--- src/rtl/seg14_scroll_mux_pkg.sv ---
// Shared character codes and 14-segment glyph constants for the scrolling multiplexer.
// Glyph bit order, MSB first: a b c d e f g1 g2 h i j k l m.
package seg14_scroll_mux_pkg;

  localparam logic [5:0] CH_SPACE = 6'd0;
  localparam logic [5:0] CH_E     = 6'd5;
  localparam logic [5:0] CH_H     = 6'd8;
  localparam logic [5:0] CH_I     = 6'd9;
  localparam logic [5:0] CH_K     = 6'd11;
  localparam logic [5:0] CH_O     = 6'd15;
  localparam logic [5:0] CH_T     = 6'd20;
  localparam logic [5:0] CH_2     = 6'd29;

  localparam logic [13:0] GLYPH_SPACE = 14'b000000_00_000000;
  localparam logic [13:0] GLYPH_H     = 14'b011011_11_000000;
  localparam logic [13:0] GLYPH_E     = 14'b100111_10_000000;
  localparam logic [13:0] GLYPH_I     = 14'b100100_00_010010;
  localparam logic [13:0] GLYPH_K     = 14'b000011_10_001100;
  localparam logic [13:0] GLYPH_T     = 14'b100000_00_010010;
  localparam logic [13:0] GLYPH_O     = 14'b111111_00_000000;
  localparam logic [13:0] GLYPH_2     = 14'b110110_11_000000;

endpackage

--- src/rtl/seg14_scroll_mux_if.sv ---
// Control, message-write and display-output bundle between user logic and the multiplexer.
interface seg14_scroll_mux_if #(
  parameter int NUM_DIGITS = 12,
  parameter int MSG_DEPTH  = 32,
  parameter int PRESC_W    = 16,
  parameter int SCROLL_W   = 8
);
  localparam int AW = $clog2(MSG_DEPTH);

  logic                  en;
  logic                  wr_en;
  logic [AW-1:0]         wr_addr;
  logic [5:0]            wr_char;
  logic [AW:0]           msg_len;
  logic [PRESC_W-1:0]    digit_div;
  logic                  scroll_en;
  logic [SCROLL_W-1:0]   scroll_div;
  logic [NUM_DIGITS-1:0] sel;
  logic [13:0]           segm;
  logic                  frame_tick;

  modport master (
    output en, wr_en, wr_addr, wr_char, msg_len, digit_div, scroll_en, scroll_div,
    input  sel, segm, frame_tick
  );

  modport slave (
    input  en, wr_en, wr_addr, wr_char, msg_len, digit_div, scroll_en, scroll_div,
    output sel, segm, frame_tick
  );

endinterface

--- src/rtl/seg14_scroll_mux_font.sv ---
// Character code to 14-segment glyph lookup; codes 1..26 are A..Z, 27..36 are 0..9.
module seg14_scroll_mux_font
  import seg14_scroll_mux_pkg::*;
(
  input  logic [5:0]  code,
  output logic [13:0] glyph
);

  always_comb begin
    glyph = GLYPH_SPACE;
    case (code)
      CH_SPACE: glyph = GLYPH_SPACE;
      6'd1:     glyph = 14'b111011_11_000000;
      6'd2:     glyph = 14'b111100_01_010010;
      6'd3:     glyph = 14'b100111_00_000000;
      6'd4:     glyph = 14'b111100_00_010010;
      CH_E:     glyph = GLYPH_E;
      6'd6:     glyph = 14'b100011_10_000000;
      6'd7:     glyph = 14'b101111_01_000000;
      CH_H:     glyph = GLYPH_H;
      CH_I:     glyph = GLYPH_I;
      6'd10:    glyph = 14'b011110_00_000000;
      CH_K:     glyph = GLYPH_K;
      6'd12:    glyph = 14'b000111_00_000000;
      6'd13:    glyph = 14'b011011_00_101000;
      6'd14:    glyph = 14'b011011_00_100100;
      CH_O:     glyph = GLYPH_O;
      6'd16:    glyph = 14'b110011_11_000000;
      6'd17:    glyph = 14'b111111_00_000100;
      6'd18:    glyph = 14'b110011_11_000100;
      6'd19:    glyph = 14'b101101_11_000000;
      CH_T:     glyph = GLYPH_T;
      6'd21:    glyph = 14'b011111_00_000000;
      6'd22:    glyph = 14'b000011_00_001001;
      6'd23:    glyph = 14'b011011_00_000101;
      6'd24:    glyph = 14'b000000_00_101101;
      6'd25:    glyph = 14'b000000_00_101010;
      6'd26:    glyph = 14'b100100_00_001001;
      6'd27:    glyph = 14'b111111_00_001001;
      6'd28:    glyph = 14'b011000_00_001000;
      CH_2:     glyph = GLYPH_2;
      6'd30:    glyph = 14'b111100_11_000000;
      6'd31:    glyph = 14'b011001_11_000000;
      6'd32:    glyph = 14'b101101_11_000000;
      6'd33:    glyph = 14'b101111_11_000000;
      6'd34:    glyph = 14'b111000_00_000000;
      6'd35:    glyph = 14'b111111_11_000000;
      6'd36:    glyph = 14'b111101_11_000000;
      default:  glyph = GLYPH_SPACE;
    endcase
  end

endmodule

--- src/rtl/seg14_scroll_mux.sv ---
// Time-multiplexed 14-segment driver: writable message buffer, digit prescaler,
// per-frame length latch and optional right-to-left scrolling. Outputs lag state by one cycle.
module seg14_scroll_mux
  import seg14_scroll_mux_pkg::*;
#(
  parameter int NUM_DIGITS = 12,
  parameter int MSG_DEPTH  = 32,
  parameter int PRESC_W    = 16,
  parameter int SCROLL_W   = 8
) (
  input logic               clk,
  input logic               rst,
  seg14_scroll_mux_if.slave bus
);

  localparam int AW = $clog2(MSG_DEPTH);
  localparam int LW = AW + 1;
  localparam int DW = (NUM_DIGITS > 1) ? $clog2(NUM_DIGITS) : 1;
  localparam logic [DW-1:0] LAST_DIGIT = DW'(NUM_DIGITS - 1);
  localparam logic [LW-1:0] DEPTH_LEN  = LW'(MSG_DEPTH);

  logic [PRESC_W-1:0]    presc_q, presc_d;
  logic [DW-1:0]         digit_idx_q, digit_idx_d;
  logic [AW-1:0]         char_ptr_q, char_ptr_d;
  logic [AW-1:0]         scroll_ptr_q, scroll_ptr_d;
  logic [SCROLL_W-1:0]   frame_cnt_q, frame_cnt_d;
  logic [LW-1:0]         len_q, len_d;
  logic [5:0]            msg_q [MSG_DEPTH];
  logic [5:0]            msg_d [MSG_DEPTH];
  logic [NUM_DIGITS-1:0] sel_q, sel_d;
  logic [13:0]           segm_q, segm_d;
  logic                  frame_tick_q, frame_tick_d;

  logic                  tick, frame_end, scroll_step;
  logic [LW-1:0]         len_clamped, frame_len, sp_next, char_next;
  logic [13:0]           glyph;

  seg14_scroll_mux_font u_font (
    .code  (msg_q[char_ptr_q]),
    .glyph (glyph)
  );

  always_comb begin
    len_clamped = (bus.msg_len > DEPTH_LEN) ? DEPTH_LEN : bus.msg_len;
    tick        = bus.en && (presc_q >= bus.digit_div);
    frame_end   = tick && (digit_idx_q == LAST_DIGIT);
    scroll_step = frame_end && bus.scroll_en && (frame_cnt_q == bus.scroll_div);
    // Length for the frame about to start; the scroll pointer wraps against it.
    frame_len   = frame_end ? len_clamped : len_q;
    sp_next     = {1'b0, scroll_ptr_q} + LW'(scroll_step);
    char_next   = {1'b0, char_ptr_q} + LW'(1);

    presc_d      = presc_q;
    digit_idx_d  = digit_idx_q;
    char_ptr_d   = char_ptr_q;
    scroll_ptr_d = scroll_ptr_q;
    frame_cnt_d  = frame_cnt_q;
    len_d        = frame_len;

    if (bus.en) begin
      presc_d = tick ? '0 : presc_q + PRESC_W'(1);
    end

    if (frame_end) begin
      scroll_ptr_d = (sp_next >= frame_len) ? '0 : sp_next[AW-1:0];
      if (bus.scroll_en) begin
        frame_cnt_d = scroll_step ? '0 : frame_cnt_q + SCROLL_W'(1);
      end
      digit_idx_d = '0;
      char_ptr_d  = scroll_ptr_d;
    end else if (tick) begin
      digit_idx_d = digit_idx_q + DW'(1);
      char_ptr_d  = (char_next >= len_q) ? '0 : char_next[AW-1:0];
    end

    msg_d = msg_q;
    if (bus.wr_en) begin
      msg_d[bus.wr_addr] = bus.wr_char;
    end

    sel_d        = bus.en ? (NUM_DIGITS'(1) << digit_idx_q) : '0;
    segm_d       = ((len_q == '0) || !bus.en) ? '0 : glyph;
    frame_tick_d = frame_end;
  end

  // Length keeps tracking msg_len while held in reset so the first frame uses the value at release.
  always_ff @(posedge clk) begin
    if (rst) begin
      presc_q      <= '0;
      digit_idx_q  <= '0;
      char_ptr_q   <= '0;
      scroll_ptr_q <= '0;
      frame_cnt_q  <= '0;
      len_q        <= len_clamped;
      for (int i = 0; i < MSG_DEPTH; i++) begin
        msg_q[i] <= '0;
      end
      sel_q        <= '0;
      segm_q       <= '0;
      frame_tick_q <= 1'b0;
    end else begin
      presc_q      <= presc_d;
      digit_idx_q  <= digit_idx_d;
      char_ptr_q   <= char_ptr_d;
      scroll_ptr_q <= scroll_ptr_d;
      frame_cnt_q  <= frame_cnt_d;
      len_q        <= len_d;
      msg_q        <= msg_d;
      sel_q        <= sel_d;
      segm_q       <= segm_d;
      frame_tick_q <= frame_tick_d;
    end
  end

  assign bus.sel        = sel_q;
  assign bus.segm       = segm_q;
  assign bus.frame_tick = frame_tick_q;

endmodule
--- src/flat_wrapper.sv ---
// flat-port wrapper written by rule: the top's interface ports become plain ports
module seg14_scroll_mux_flat import seg14_scroll_mux_pkg::*;
#(
  parameter int NUM_DIGITS = 12,
  parameter int MSG_DEPTH  = 32,
  parameter int PRESC_W    = 16,
  parameter int SCROLL_W   = 8
)
  (clk, rst, bus_en, bus_wr_en, bus_wr_addr, bus_wr_char, bus_msg_len, bus_digit_div, bus_scroll_en, bus_scroll_div, bus_sel, bus_segm, bus_frame_tick);
  seg14_scroll_mux_if #(.NUM_DIGITS(NUM_DIGITS), .MSG_DEPTH(MSG_DEPTH), .PRESC_W(PRESC_W), .SCROLL_W(SCROLL_W)) bus_i ();
  input logic clk;
  input logic rst;
  input wire logic [$bits(bus_i.en)-1:0] bus_en;
  input wire logic [$bits(bus_i.wr_en)-1:0] bus_wr_en;
  input wire logic [$bits(bus_i.wr_addr)-1:0] bus_wr_addr;
  input wire logic [$bits(bus_i.wr_char)-1:0] bus_wr_char;
  input wire logic [$bits(bus_i.msg_len)-1:0] bus_msg_len;
  input wire logic [$bits(bus_i.digit_div)-1:0] bus_digit_div;
  input wire logic [$bits(bus_i.scroll_en)-1:0] bus_scroll_en;
  input wire logic [$bits(bus_i.scroll_div)-1:0] bus_scroll_div;
  output wire logic [$bits(bus_i.sel)-1:0] bus_sel;
  output wire logic [$bits(bus_i.segm)-1:0] bus_segm;
  output wire logic [$bits(bus_i.frame_tick)-1:0] bus_frame_tick;
  assign bus_i.en = bus_en;
  assign bus_i.wr_en = bus_wr_en;
  assign bus_i.wr_addr = bus_wr_addr;
  assign bus_i.wr_char = bus_wr_char;
  assign bus_i.msg_len = bus_msg_len;
  assign bus_i.digit_div = bus_digit_div;
  assign bus_i.scroll_en = bus_scroll_en;
  assign bus_i.scroll_div = bus_scroll_div;
  assign bus_sel = bus_i.sel;
  assign bus_segm = bus_i.segm;
  assign bus_frame_tick = bus_i.frame_tick;
  seg14_scroll_mux #(.NUM_DIGITS(NUM_DIGITS), .MSG_DEPTH(MSG_DEPTH), .PRESC_W(PRESC_W), .SCROLL_W(SCROLL_W)) u_core (.clk(clk), .rst(rst), .bus(bus_i));
endmodule
--- config.mk ---
export PLATFORM = asap7
export DESIGN_NAME = seg14_scroll_mux_flat
export DESIGN_NICKNAME = d
export VERILOG_FILES = /design/src/rtl/seg14_scroll_mux_pkg.sv /design/src/rtl/seg14_scroll_mux_if.sv /design/src/rtl/seg14_scroll_mux_font.sv /design/src/rtl/seg14_scroll_mux.sv /design/src/flat_wrapper.sv
export SDC_FILE = /design/constraint.sdc
export NUM_CORES = 1
export LEC_CHECK = 0
export BUFFER_PORTS_ARGS = -buffer_cell BUFx2_ASAP7_75t_R
export CAP_MARGIN = 10
export CORE_MARGIN = 1
export CORE_UTILIZATION = 55
export CORNER = WC
export CTS_CLUSTER_DIAMETER = 15
export DETAILED_ROUTE_END_ITERATION = 10
export MAX_ROUTING_LAYER = M5
export PLACE_DENSITY = 0.78
export REMOVE_ABC_BUFFERS = 1
export SYNTH_ARGS = -nofsm -noshare
export SYNTH_HDL_FRONTEND = slang
export SYNTH_HIERARCHICAL = 1
export SYNTH_MINIMUM_KEEP_SIZE = 0
export SYNTH_SLANG_ARGS = --single-unit
--- constraint.sdc ---
# times in ps, capacitances in fF
create_clock -name clk -period 2210 [get_ports clk]
set_input_delay 110.5 -clock clk [delete_from_list [all_inputs] [get_ports clk]]
set_output_delay 110.5 -clock clk [all_outputs]
set_load 5 [all_outputs]
# Word-level counts from Yosys, hierarchy flattened
# Memory sizes are Yosys's and may differ from the RTL's. A register that Yosys moved wholly into a read port is not among the register bits.
# Index checks and enable logic that the tools add are counted.
# word_totals
latchBits,0
memories,1
output_inout_bits,27
ram_bits,0
romBits,896
inputBits,46
register_bits,249
word_cells,87
# classes
mux,15
reduce_logical,13
bitwise,3
order_cmp,7
eq_ne,2
add_sub_neg,5
n_shift,1
n_mul,0
n_div,0
# memory_table
memory,words,word_bits,rd,rd_ports_with_merged_regs,wr,line_no,text
(name not given),64,14,1,1,0,seg14_scroll_mux_font.sv:11,case (code)
# op_table
op,n
192-bit bitwise mux,1
6-bit two-way mux,6
6-bit binary-select mux with 5-bit select,1
6-bit demux with 5-bit select,1
5-bit two-way mux,4
"16-bit by 1-bit adder with 16-bit output, second input constant",1
16-bit >= comparator,1
16-bit two-way mux,1
6-bit >= comparator,2
"6-bit >= comparator, second input constant",2
5-bit inverter with 6-bit output,2
"1-bit by 4-bit left shift with 12-bit output, first input constant",1
"8-bit by 1-bit adder with 8-bit output, second input constant",1
8-bit equality test,1
8-bit two-way mux,1
5-bit by 1-bit adder with 6-bit output,1
"5-bit by 1-bit adder with 6-bit output, second input constant",1
"6-bit greater-than comparator, second input constant",1
6-bit logical NOT,1
"6-bit by 1-bit < comparator with 1-bit output, second input constant",1
2-bit OR reduction,3
1-bit logical AND,5
"4-bit by 1-bit adder with 4-bit output, second input constant",1
"4-bit equality test, second input constant",1
5 further kinds,5

# Logic depth before layout (Yosys ltp)
# Gate-level depths: netlist (run 1).
# depth
word_depth,9
ltp_mapped,18
mapped_depth_nobuf,13

# Modules after synthesis
# The synthesis (run 1) kept the hierarchy.
# modules_own_cells
mod,n_inst,cells_each,seq_area_each_um2,area_each_um2
seg14_scroll_mux,1,1744,76.691,211.745
seg14_scroll_mux_font,1,140,0.000,14.653

# Worst setup path after synthesis (run 1)
# OpenSTA, ideal clock, no wires.
# synth_timing
path_kind,input-to-reg
from,in bus_en
to,reg u_core.char_ptr_q[4]
cell_stages,13
slack_ps,1469.9
n_path_buf,2
setup_time_ps,29.8
arrival_time_ps,710.3
t_required_ps,2180.2
path_cell_list,BUFx6f -> INVx4 -> OR5x1 -> OR4x1 -> AO211x2 -> NAND2x1 -> AND3x1 -> XNOR2x2 -> OA211x2 -> OA211x2 -> BUFx6f -> OR4x1 -> AOI221x1
# synth_via
elab_chain_cells,8
word_cells_on_any_way,10
classes_between,add/sub: 1; order compare: 1; mux: 3; reduce/logical: 5
# synth_rtl
element,line_no,text
from (decl),flat_wrapper.sv:13,input wire logic [$bits(bus_i.en)-1:0] bus_en;
1-bit logical AND (*),seg14_scroll_mux.sv:45,tick = bus.en && (presc_q >= bus.digit_div);
1-bit logical AND,seg14_scroll_mux.sv:46,frame_end = tick && (digit_idx_q == LAST_DIGIT);
1-bit logical AND (2 in series),seg14_scroll_mux.sv:47,scroll_step = frame_end && bus.scroll_en && (frame_cnt_q == bus.scroll_div);
5-bit by 1-bit adder with 6-bit output,seg14_scroll_mux.sv:50,"sp_next = {1'b0, scroll_ptr_q} + LW'(scroll_step);"
6-bit >= comparator,seg14_scroll_mux.sv:65,scroll_ptr_d = (sp_next >= frame_len) ? '0 : sp_next[AW-1:0];
5-bit two-way mux,seg14_scroll_mux.sv:65,
5-bit two-way mux,seg14_scroll_mux.sv:64,if (frame_end) begin
to (signal assigned),seg14_scroll_mux.sv:104,char_ptr_q <= char_ptr_d;
to (decl),seg14_scroll_mux.sv:24,"logic [AW-1:0] char_ptr_q, char_ptr_d;"
# Mark *: on every way between the ends. The rest lies on a longest branch, timed or not.
# A chain may end at the register's enable or synchronous reset.

# Final worst setup path (run 1)
# layout_timing
from,reg u_core.char_ptr_q[0]
to,reg u_core.segm_q[11] (netlist: u_core/bus.segm[11])
# layout_via
elab_chain_cells,4
# layout_rtl
element,line_no,text
5-bit inverter with 6-bit output (not written as such),seg14_scroll_mux.sv:39,".code (msg_q[char_ptr_q]),"
6-bit binary-select mux with 5-bit select,seg14_scroll_mux.sv:39,
6-bit two-way mux (not written as such) (2 in series),seg14_scroll_mux.sv:39,
to (decl),seg14_scroll_mux.sv:31,"logic [13:0] segm_q, segm_d;"
# No other way between the ends. The select of a mux whose other input is x is not followed.

==> metrics.yaml, run 1 <==
cts_setup_buffers: 0
cts.repair.resized: 0
die-area_um2: 497
ant_nets: 0
final_common_cell: "DFFHQNx1"
drc: 0
clk_path_buf_depth: 3
gp_congestion: 0.639
cp-end-kind: "register"
area_growth_pct: -3.16
root_buffer: "BUFx4"
min-delay-start: "rst"
cp_max_fo: 60
ys_seq_area_share_pct: 33.9
avgRoutedWirePerCell_um: 2.35
rows: 74
rr_endpoint: "u_core/bus.segm[11]"
final_nets: 1706
grt_usage_pct: 13.2
slew_viol_final: 0
io_pins: 73
syn_area_um2: 226
drive_above_1_share_pct: 40.2
drt_pass1_iterations: 5
drt_wl_total_mm: 4.30
grt_first_pass_wirelength_mm: 6.76
cts_tree: "done"
finalWorstPathRequiredPeriod_ps: 1103
clkTransAtPathRegs_ps: 23
hold_class: "input port to register"
viasPerCell: 8.24
die_x_um: 22.3
drv_cap: 0
yosys.area.top_type_share_pct: 33.9
max_freq_ghz: 0.907
finalSetupViolCount: 0
yosysTopAreaCell: "DFFHQNx1"
h-tree-depth: 2
setup_tns_ps: 0
avgSynthCellArea_um2: 0.120
finClkSkew_ps: 14.1
ff2ff_path_depth: 14
drtIter0Drc: 506
ys_types: 49
worstMarginPinSlew_ps: 283
grt_pass1_vias: 13400
ys.flop_type: "DFFHQNx1"
coreArea_um2: 405
critPathArrivalTime_ps: 1234
powerDensity_nw_per_um2: 1040
cts_made_buffers: 34
r2r_setup_slack_ps: 1107
initial_core_util_pct: 56.0
layout_common_cells: "DFFHQNx1, NAND2x1, OA211x2"
die_h_um: 22.3
hold_depth: 2
grt_overflow: 0
synth-seq-cells: 263
r2r_start: "u_core/char_ptr_q[0]"
leakage_uw: 3.14
required_ps: 2341
grt_max_degree: 129
clkSinkCount: 263
ys_top_cells_by_area: "DFFHQNx1, OA211x2, BUFx2, NAND2x1, AO21x1"
whs_endpoint: "u_core/scroll_ptr_q[3]"
hpwlAfterDp_mm: 2.71
async_flop_share_pct: 0
rsz0062_at_grt: "no"
clk_latency_ps: 146
yosysWarnings: 34
num_antenna_cells: 0
timing_hold_violations_final: 0
finish.utilization_pct: 54.2
finalCritPeriodShare_pct: 49.9
vdd_drop_max_mv: 0.499
portBuffers: 72
outcome: "complete, no violations"
fillers: 2007
holdBufCountCts: 0
syn_inst: 1884
start_kind: "register"
vias: 15100
crit_type: "register to register"
slew_headroom_pct: 11.5
-- per-layer routing --
metal	wire length (um)	GRT usage (%)	share of wire (%)
M4	408	1.86	9.5
M5	93	2.13	2.2
M2	1690	25.2	39
M6	0	-	0
M3	2110	20.0	49
M7	0	-	0
-- cells in the mapped netlist, types with 3 or more instances --
| master | count |
|---|---|
| AND2x2 | 117 |
| AND3x1 | 67 |
| AND3x2 | 3 |
| AND4x1 | 3 |
| AND4x2 | 5 |
| AO211x2 | 3 |
| AO21x1 | 145 |
| AO221x1 | 4 |
| AO22x1 | 7 |
| AO32x1 | 7 |
| AOI211x1 | 6 |
| AOI21x1 | 11 |
| AOI221x1 | 5 |
| BUFx12f | 3 |
| BUFx2 | 322 |
| BUFx3 | 5 |
| BUFx6f | 8 |
| DFFHQNx1 | 263 |
| INVx1 | 104 |
| MAJx2 | 3 |
| NAND2x1 | 252 |
| NOR2x1 | 18 |
| NOR3x1 | 3 |
| OA211x2 | 247 |
| OA21x2 | 78 |
| OA22x2 | 4 |
| OAI21x1 | 23 |
| OAI22x1 | 3 |
| OR2x2 | 25 |
| OR3x1 | 68 |
| OR4x1 | 15 |
| OR5x1 | 4 |
| XNOR2x1 | 3 |
| XNOR2x2 | 21 |
| XOR2x2 | 8 |
-- flip-flops by register name, summed over array words and instances (netlist names) --
| signal | count |
|---|---|
| u_core/digit_idx_q | 4 |
| u_core/char_ptr_q | 5 |
| u_core/bus.frame_tick | 1 |
| u_core/msg_q | 192 |
| u_core/presc_q | 16 |
| u_core/len_q | 6 |
| u_core/bus.segm | 14 |
| u_core/bus.sel | 12 |
| u_core/scroll_ptr_q | 5 |
| u_core/frame_cnt_q | 8 |
-- kinds of logic after synthesis --
logic type | synth area share (%)
simple gates | 23.0
xor+xnor | 2.29
buf+inv | 13.8
fa+ha+maj | 0.174
compound gates | 26.9
flops | 33.9
-- report_power, final --
group	internal (uW)	leakage, uW	total (uW)	switching, uW
registers	113	0.667	115	1.14
logic	7.15	2.31	18.0	8.56
clock network	54.6	0.156	95.4	40.6
-- layout make-up --
type                            count  area (um2)  area share, %
Clock buffer                       57        8.33           3.80
Clock inverter                      4       0.335          0.153
Inverter                          109        5.06           2.31
Multi-Input combinational cell   1170         118           54.0
Sequential cell                   263        76.7           35.0
Tap cell                          148        4.32           1.97
Timing Repair Buffer               82        6.08           2.77
-- critical path, stage by stage (launching register included) --
cell and delay (ps):
DFFHQNx3 186, BUFx3 118, AND2x2 69, AO21x1 34
OA21x2 37, OA21x2 27, OR3x1 44, OA211x2 56
NOR2x1 125, INVx1 119, OA211x2 96, AO21x1 37
AOI211x1 28, OAI22x1 23, AND2x2 41
-- per-stage QoR --
| step | hold WS, ps | instances | instance area, um2 | setup WS, ps | power [uW] |
|---|---|---|---|---|---|
| floorplan | 81.2 | 1542 | 200 | 364 | 132 |
| global placement | 95.7 | 1772 | 211 | 1169 | 136 |
| detailed placement | 96.5 | 1772 | 211 | 1162 | 137 |
| CTS | 7.43 | 1833 | 219 | 1147 | 229 |
| global route | 3.70 | 1833 | 219 | 1091 | 234 |
| finish | 13.2 | 1833 | 219 | 1107 | 228 |
-- how the worst max path moves through the flow --
stage / startpoint / endpoint / slack, ps / depth (start not counted)
2_1_floorplan: u_core/char_ptr_q[0] / u_core/bus.segm[11] / 364 / 13
3_3_place_gp: u_core/char_ptr_q[0] / u_core/bus.segm[11] / 1169 / 14
3_5_place_dp: u_core/char_ptr_q[0] / u_core/bus.segm[11] / 1162 / 14
4_1_cts: u_core/char_ptr_q[0] / u_core/bus.segm[11] / 1147 / 14
5_1_grt: u_core/char_ptr_q[0] / u_core/bus.segm[11] / 1091 / 14
6_report: u_core/char_ptr_q[0] / u_core/bus.segm[11] / 1107 / 14
No activity file was read; power rests on OpenSTA's default activity.
==> run 2, diff against run 1 <==
--- a/config.mk
+++ b/config.mk
@@ -13,7 +13,7 @@
 export CTS_CLUSTER_DIAMETER = 15
 export DETAILED_ROUTE_END_ITERATION = 10
 export MAX_ROUTING_LAYER = M5
-export PLACE_DENSITY = 0.78
+export PLACE_DENSITY = 0.81
 export REMOVE_ABC_BUFFERS = 1
 export SYNTH_ARGS = -nofsm -noshare
 export SYNTH_HDL_FRONTEND = slang
==> constraint.sdc (replaced) <==
# times in ps, capacitances in fF
create_clock -name clk -period 940 [get_ports clk]
set_input_delay 47 -clock clk [delete_from_list [all_inputs] [get_ports clk]]
set_output_delay 47 -clock clk [all_outputs]
set_load 5 [all_outputs]
==> metrics.yaml, run 2 (synthesis results as in run 1) <==
h-tree-depth: 2
finClkSkew_ps: 8.91
clk_path_buf_depth: 3
finalWorstPathRequiredPeriod_ps: 885
rsz0062_at_grt: "no"
viasPerCell: 8.24
hold-worst-slack_ps: 10.2
slew_viol_final: 0
grt_max_degree: 109
required_ps: 1071
dr_wl_m4_um: 499
cp-end-kind: "register"
grt_overflow: 0
outcome: "complete, no violations"
clkTransAtPathRegs_ps: 22
regArea_um2: 76.7
die_x_um: 22.3
crit_type: "register to register"
cts_setup_buffers: 0
finalSetupViolCount: 0
worstMarginPinSlew_ps: 278
drt_pass1_iterations: 4
final_common_cell: "DFFHQNx1"
hold_class: "input port to register"
fin_area_um2: 221
cts_made_buffers: 34
clk_latency_ps: 142
slew_headroom_pct: 13.1
hpwlAfterDp_mm: 2.76
holdBufCountCts: 17
portBuffers: 72
timing_hold_violations_final: 0
leakage_uw: 3.18
clkSinkCount: 263
drt_wl_total_mm: 4.37
initial_core_util_pct: 56.0
coreArea_um2: 405
start_kind: "register"
largest_register_ffs: 192
drc: 0
drtIter0Drc: 585
critPathArrivalTime_ps: 1016
fillers: 1944
drv_cap: 0
root_buffer: "BUFx4"
m2_length_mm: 1.69
vdd_drop_max_mv: 0.991
dpl-instance-area_um2: 212
drive_above_1_share_pct: 41.3
io_pins: 73
grt_first_pass_wirelength_mm: 6.91
gp_congestion: 0.674
layout_common_cells: "DFFHQNx1, NAND2x1, OA211x2"
die-area_um2: 497
die_h_um: 22.3
finalCritPeriodShare_pct: 94.2
avgRoutedWirePerCell_um: 2.35
vias: 15300
max_freq_ghz: 1.13
top_register: "u_core/msg_q"
ant_nets: 0
grt_usage_pct: 13.5
num_antenna_cells: 0
multiInputGateArea_um2: 118
cts_tree: "done"
cts.repair.resized: 0
powerDensity_nw_per_um2: 2380
rows: 74
cp_max_fo: 66
area_growth_pct: -2.23
route.m3.wl_mm: 2.08
grt_pass1_vias: 13900
final_nets: 1736
run 2: cell types whose count changed in the layout (fill, tap and decap cells not counted):
cell and delta:
BUFx6f +3, BUFx2 +33, INVx6 -1, BUFx3 -2, BUFx4f -1, DFFHQNx1 -1
BUFx8 +2, INVx3 -3, BUFx5 +1, BUFx10 -3, DFFHQNx2 +1
run 2: final timing paths:
kind / from / end / slack [ps] / depth (start not counted)
setup / recovery: u_core/char_ptr_q[0] / u_core/bus.segm[11] / 55 / 14
hold / removal: rst / u_core/scroll_ptr_q[1] / 10 / 4
setup reg to reg: u_core/char_ptr_q[0] / u_core/bus.segm[11] / 55 / 14
hold reg to reg: u_core/len_q[1] / u_core/len_q[1] / 100 / 1
run 2: worst max-delay path: stages, from the launching register on:
cell      delay, ps
DFFHQNx3        120
BUFx6f           60
AND2x2           63
AO21x1           34
OA21x2           36
OA21x2           26
OR3x1            43
OA211x2          55
NOR2x1           89
INVx1            99
OA211x2          88
AO21x1           36
AOI211x1         28
OAI22x1          22
AND2x2           36
run 2: layer usage:
metal	track usage [%]	share of wire, %	up-vias
M7	-	0	-
M6	-	0	0
M5	2.18	2.4	0
M4	2.45	11	98
M3	20.4	48	1060
M2	25.4	39	8285
M1	-	-	5901
run 2: stage by stage:
step                power, uW  std cells  util, %  setup TNS (ps)  worst slack [ps]
global placement          317       1785     52.3               0              89.4
CTS                       528       1862     54.7               0              77.8
floorplan                 306       1542        -          -15951              -906
detailed placement        317       1785     52.3               0              83.6
global route              540       1862     54.7               0              46.4
finish                    527       1862     54.7               0              54.9
run 2: power by group:
part / internal (uW) / switching [uW] / leakage [uW] / total, uW
sequential: 266 / 2.72 / 0.668 / 270
clock: 124 / 92.6 / 0.147 / 217
combinational: 17.5 / 20.4 / 2.37 / 40.3
total: 408 / 116 / 3.18 / 527
run 2: layout make-up:
type | count | share of cell area (%)
multi-input cells | 1170 | 53.5
flip-flops and latches | 263 | 34.7
repair buffers | 112 | 3.84
clock buffers | 60 | 3.75
inverters | 109 | 2.29
well taps | 148 | 1.95
==> run 3, diff against run 2 <==
--- a/config.mk
+++ b/config.mk
@@ -8,12 +8,12 @@
 export BUFFER_PORTS_ARGS = -buffer_cell BUFx2_ASAP7_75t_R
 export CAP_MARGIN = 10
 export CORE_MARGIN = 1
-export CORE_UTILIZATION = 55
+export CORE_UTILIZATION = 56
 export CORNER = WC
 export CTS_CLUSTER_DIAMETER = 15
 export DETAILED_ROUTE_END_ITERATION = 10
 export MAX_ROUTING_LAYER = M5
-export PLACE_DENSITY = 0.81
+export PLACE_DENSITY = 0.82
 export REMOVE_ABC_BUFFERS = 1
 export SYNTH_ARGS = -nofsm -noshare
 export SYNTH_HDL_FRONTEND = slang
==> metrics.yaml, run 3 (synthesis results as in run 1) <==
outcome: "complete, no violations"
drc: 0
ant_nets: 0
dpl-instance-area_um2: 211
avgRoutedWirePerCell_um: 2.37
viasPerCell: 8.32
layout_common_cells: "DFFHQNx1, NAND2x1, OA211x2"
io_pins: 73
grt_usage_pct: 13.9
finalSetupViolCount: 0
rr_endpoint: "u_core/bus.segm[12]"
gp_congestion: 0.680
finalWorstPathRequiredPeriod_ps: 867
root_buffer: "BUFx4"
drv_cap: 0
intPower_uw: 420
final_common_cell: "DFFHQNx1"
cts_tree: "done"
vdd_drop_max_mv: 1.04
drive_above_1_share_pct: 41.0
pre_cts_slack_ps: 98.7
h-tree-depth: 2
grt_overflow: 0
initial_core_util_pct: 56.6
clkSinkCount: 263
leakage_uw: 3.18
slew_viol_final: 0
rsz0062_at_grt: "no"
cp_max_fo: 42
fin_ws_ps: 72.6
area_growth_pct: -2.22
powerDensity_nw_per_um2: 2430
r2r_start: "u_core/char_ptr_q[0]"
hold_class: "input port to register"
hpwlAfterDp_mm: 2.80
die-area_um2: 489
largest_register_ffs: 192
slew_headroom_pct: 15.2
drt_pass1_iterations: 6
fin_area_um2: 221
cts_setup_buffers: 0
cts_made_buffers: 34
finalCritPeriodShare_pct: 92.3
cts.repair.resized: 0
die_x_um: 22.1
finClkSkew_ps: 12.3
max_freq_ghz: 1.15
hold-worst-slack_ps: 16.1
worstSetupEndpoint: "u_core/bus.segm[12]"
crit_start: "u_core/char_ptr_q[0]"
combPwrFrac_pct: 7.5
grt_max_degree: 110
timing_hold_violations_final: 0
grt_first_pass_wirelength_mm: 6.91
num_antenna_cells: 0
clkTransAtPathRegs_ps: 23
grt_pass1_vias: 13700
finish.utilization_pct: 55.3
crit_type: "register to register"
seqPwrFrac_pct: 50.1
switching_share_pct: 21.5
r2r_setup_slack_ps: 73
vias: 15400
ff2ff_path_depth: 14
required_ps: 1074
power.net_switching_uw: 116
rows: 74
final_nets: 1732
coreArea_um2: 400
clkPwrFrac_pct: 42.4
die_h_um: 22.1
cp-end-kind: "register"
clk_latency_ps: 144
fin_total_pwr_uw: 539
drt_wl_total_mm: 4.40
clk_path_buf_depth: 3
worstMarginPinSlew_ps: 271
portBuffers: 72
top_register: "u_core/msg_q"
drtIter0Drc: 562
start_kind: "register"
critPathArrivalTime_ps: 1001
run 3: cell types whose count changed in the layout (fill, tap and decap cells not counted), moves of 2 or more:
| cell | change |
|---|---|
| BUFx24 | +2 |
| BUFx2 | -6 |
| BUFx6f | -3 |
| BUFx5 | +2 |
| BUFx8 | -2 |
run 3: routing by layer:
metal | part of all wire [%] | routed length [um] | GRT usage [%] | vias up
M6 | 0 | 0 | - | 0
M3 | 48 | 2110 | 21.0 | 1052
M4 | 12 | 516 | 2.71 | 96
M2 | 38 | 1680 | 26.5 | 8397
M7 | 0 | 0 | - | -
M5 | 2.0 | 86 | 1.75 | 0
M1 | - | - | - | 5892
run 3: final cells by class:
class / instances / area, um2
well taps: 148 / 4.32
clock buffers: 58 / 8.78
fillers: 1932 / 179
repair buffers: 108 / 8.09
flip-flops and latches: 263 / 76.7
multi-input cells: 1170 / 118
inverters: 109 / 5.06
run 3: worst min path at each step:
stage,start,end,cells after the start
floorplan,rst,u_core/scroll_ptr_q[1],1
global placement,u_core/len_q[1],u_core/len_q[1],1
detailed placement,rst,u_core/scroll_ptr_q[3],2
CTS,bus_en,u_core/presc_q[1],5
global route,bus_msg_len[3],u_core/len_q[3],5
finish,bus_msg_len[4],u_core/len_q[4],5
run 3: critical path: stages (launching register included):
cell	delay (ps)
DFFHQNx3	138
INVx3	94
BUFx2	85
AO21x1	38
OA21x2	30
OA21x2	31
OR3x1	24
AND3x1	42
NOR2x1	32
BUFx2	73
AND2x2	63
OA21x2	42
AO221x1	46
AO222x2	62
AND2x2	32
run 3: repair_timing:
| action | in CTS | in global routing |
|---|---|---|
| hold endpoints to repair | 25 | 1 |
| endpoints found under the setup margin | 0 | 0 |
| hold buffers | 18 | 1 |
run 3: power groups by stage:
stage,combinational [uW],clock [uW],sequential (uW)
final,40.5,228,270
after global routing,42.1,240,270
after CTS,40.0,230,270
after detailed placement,38.9,0,278
after global placement,38.5,0,278
after floorplan,28.2,0,278
run 3: metrics by stage:
step	TNS, ps	std cells
2_1_floorplan	-15951	1542
3_3_place_gp	0	1779
3_5_place_dp	0	1779
4_1_cts	0	1855
5_1_grt	0	1856
6_report	0	1856
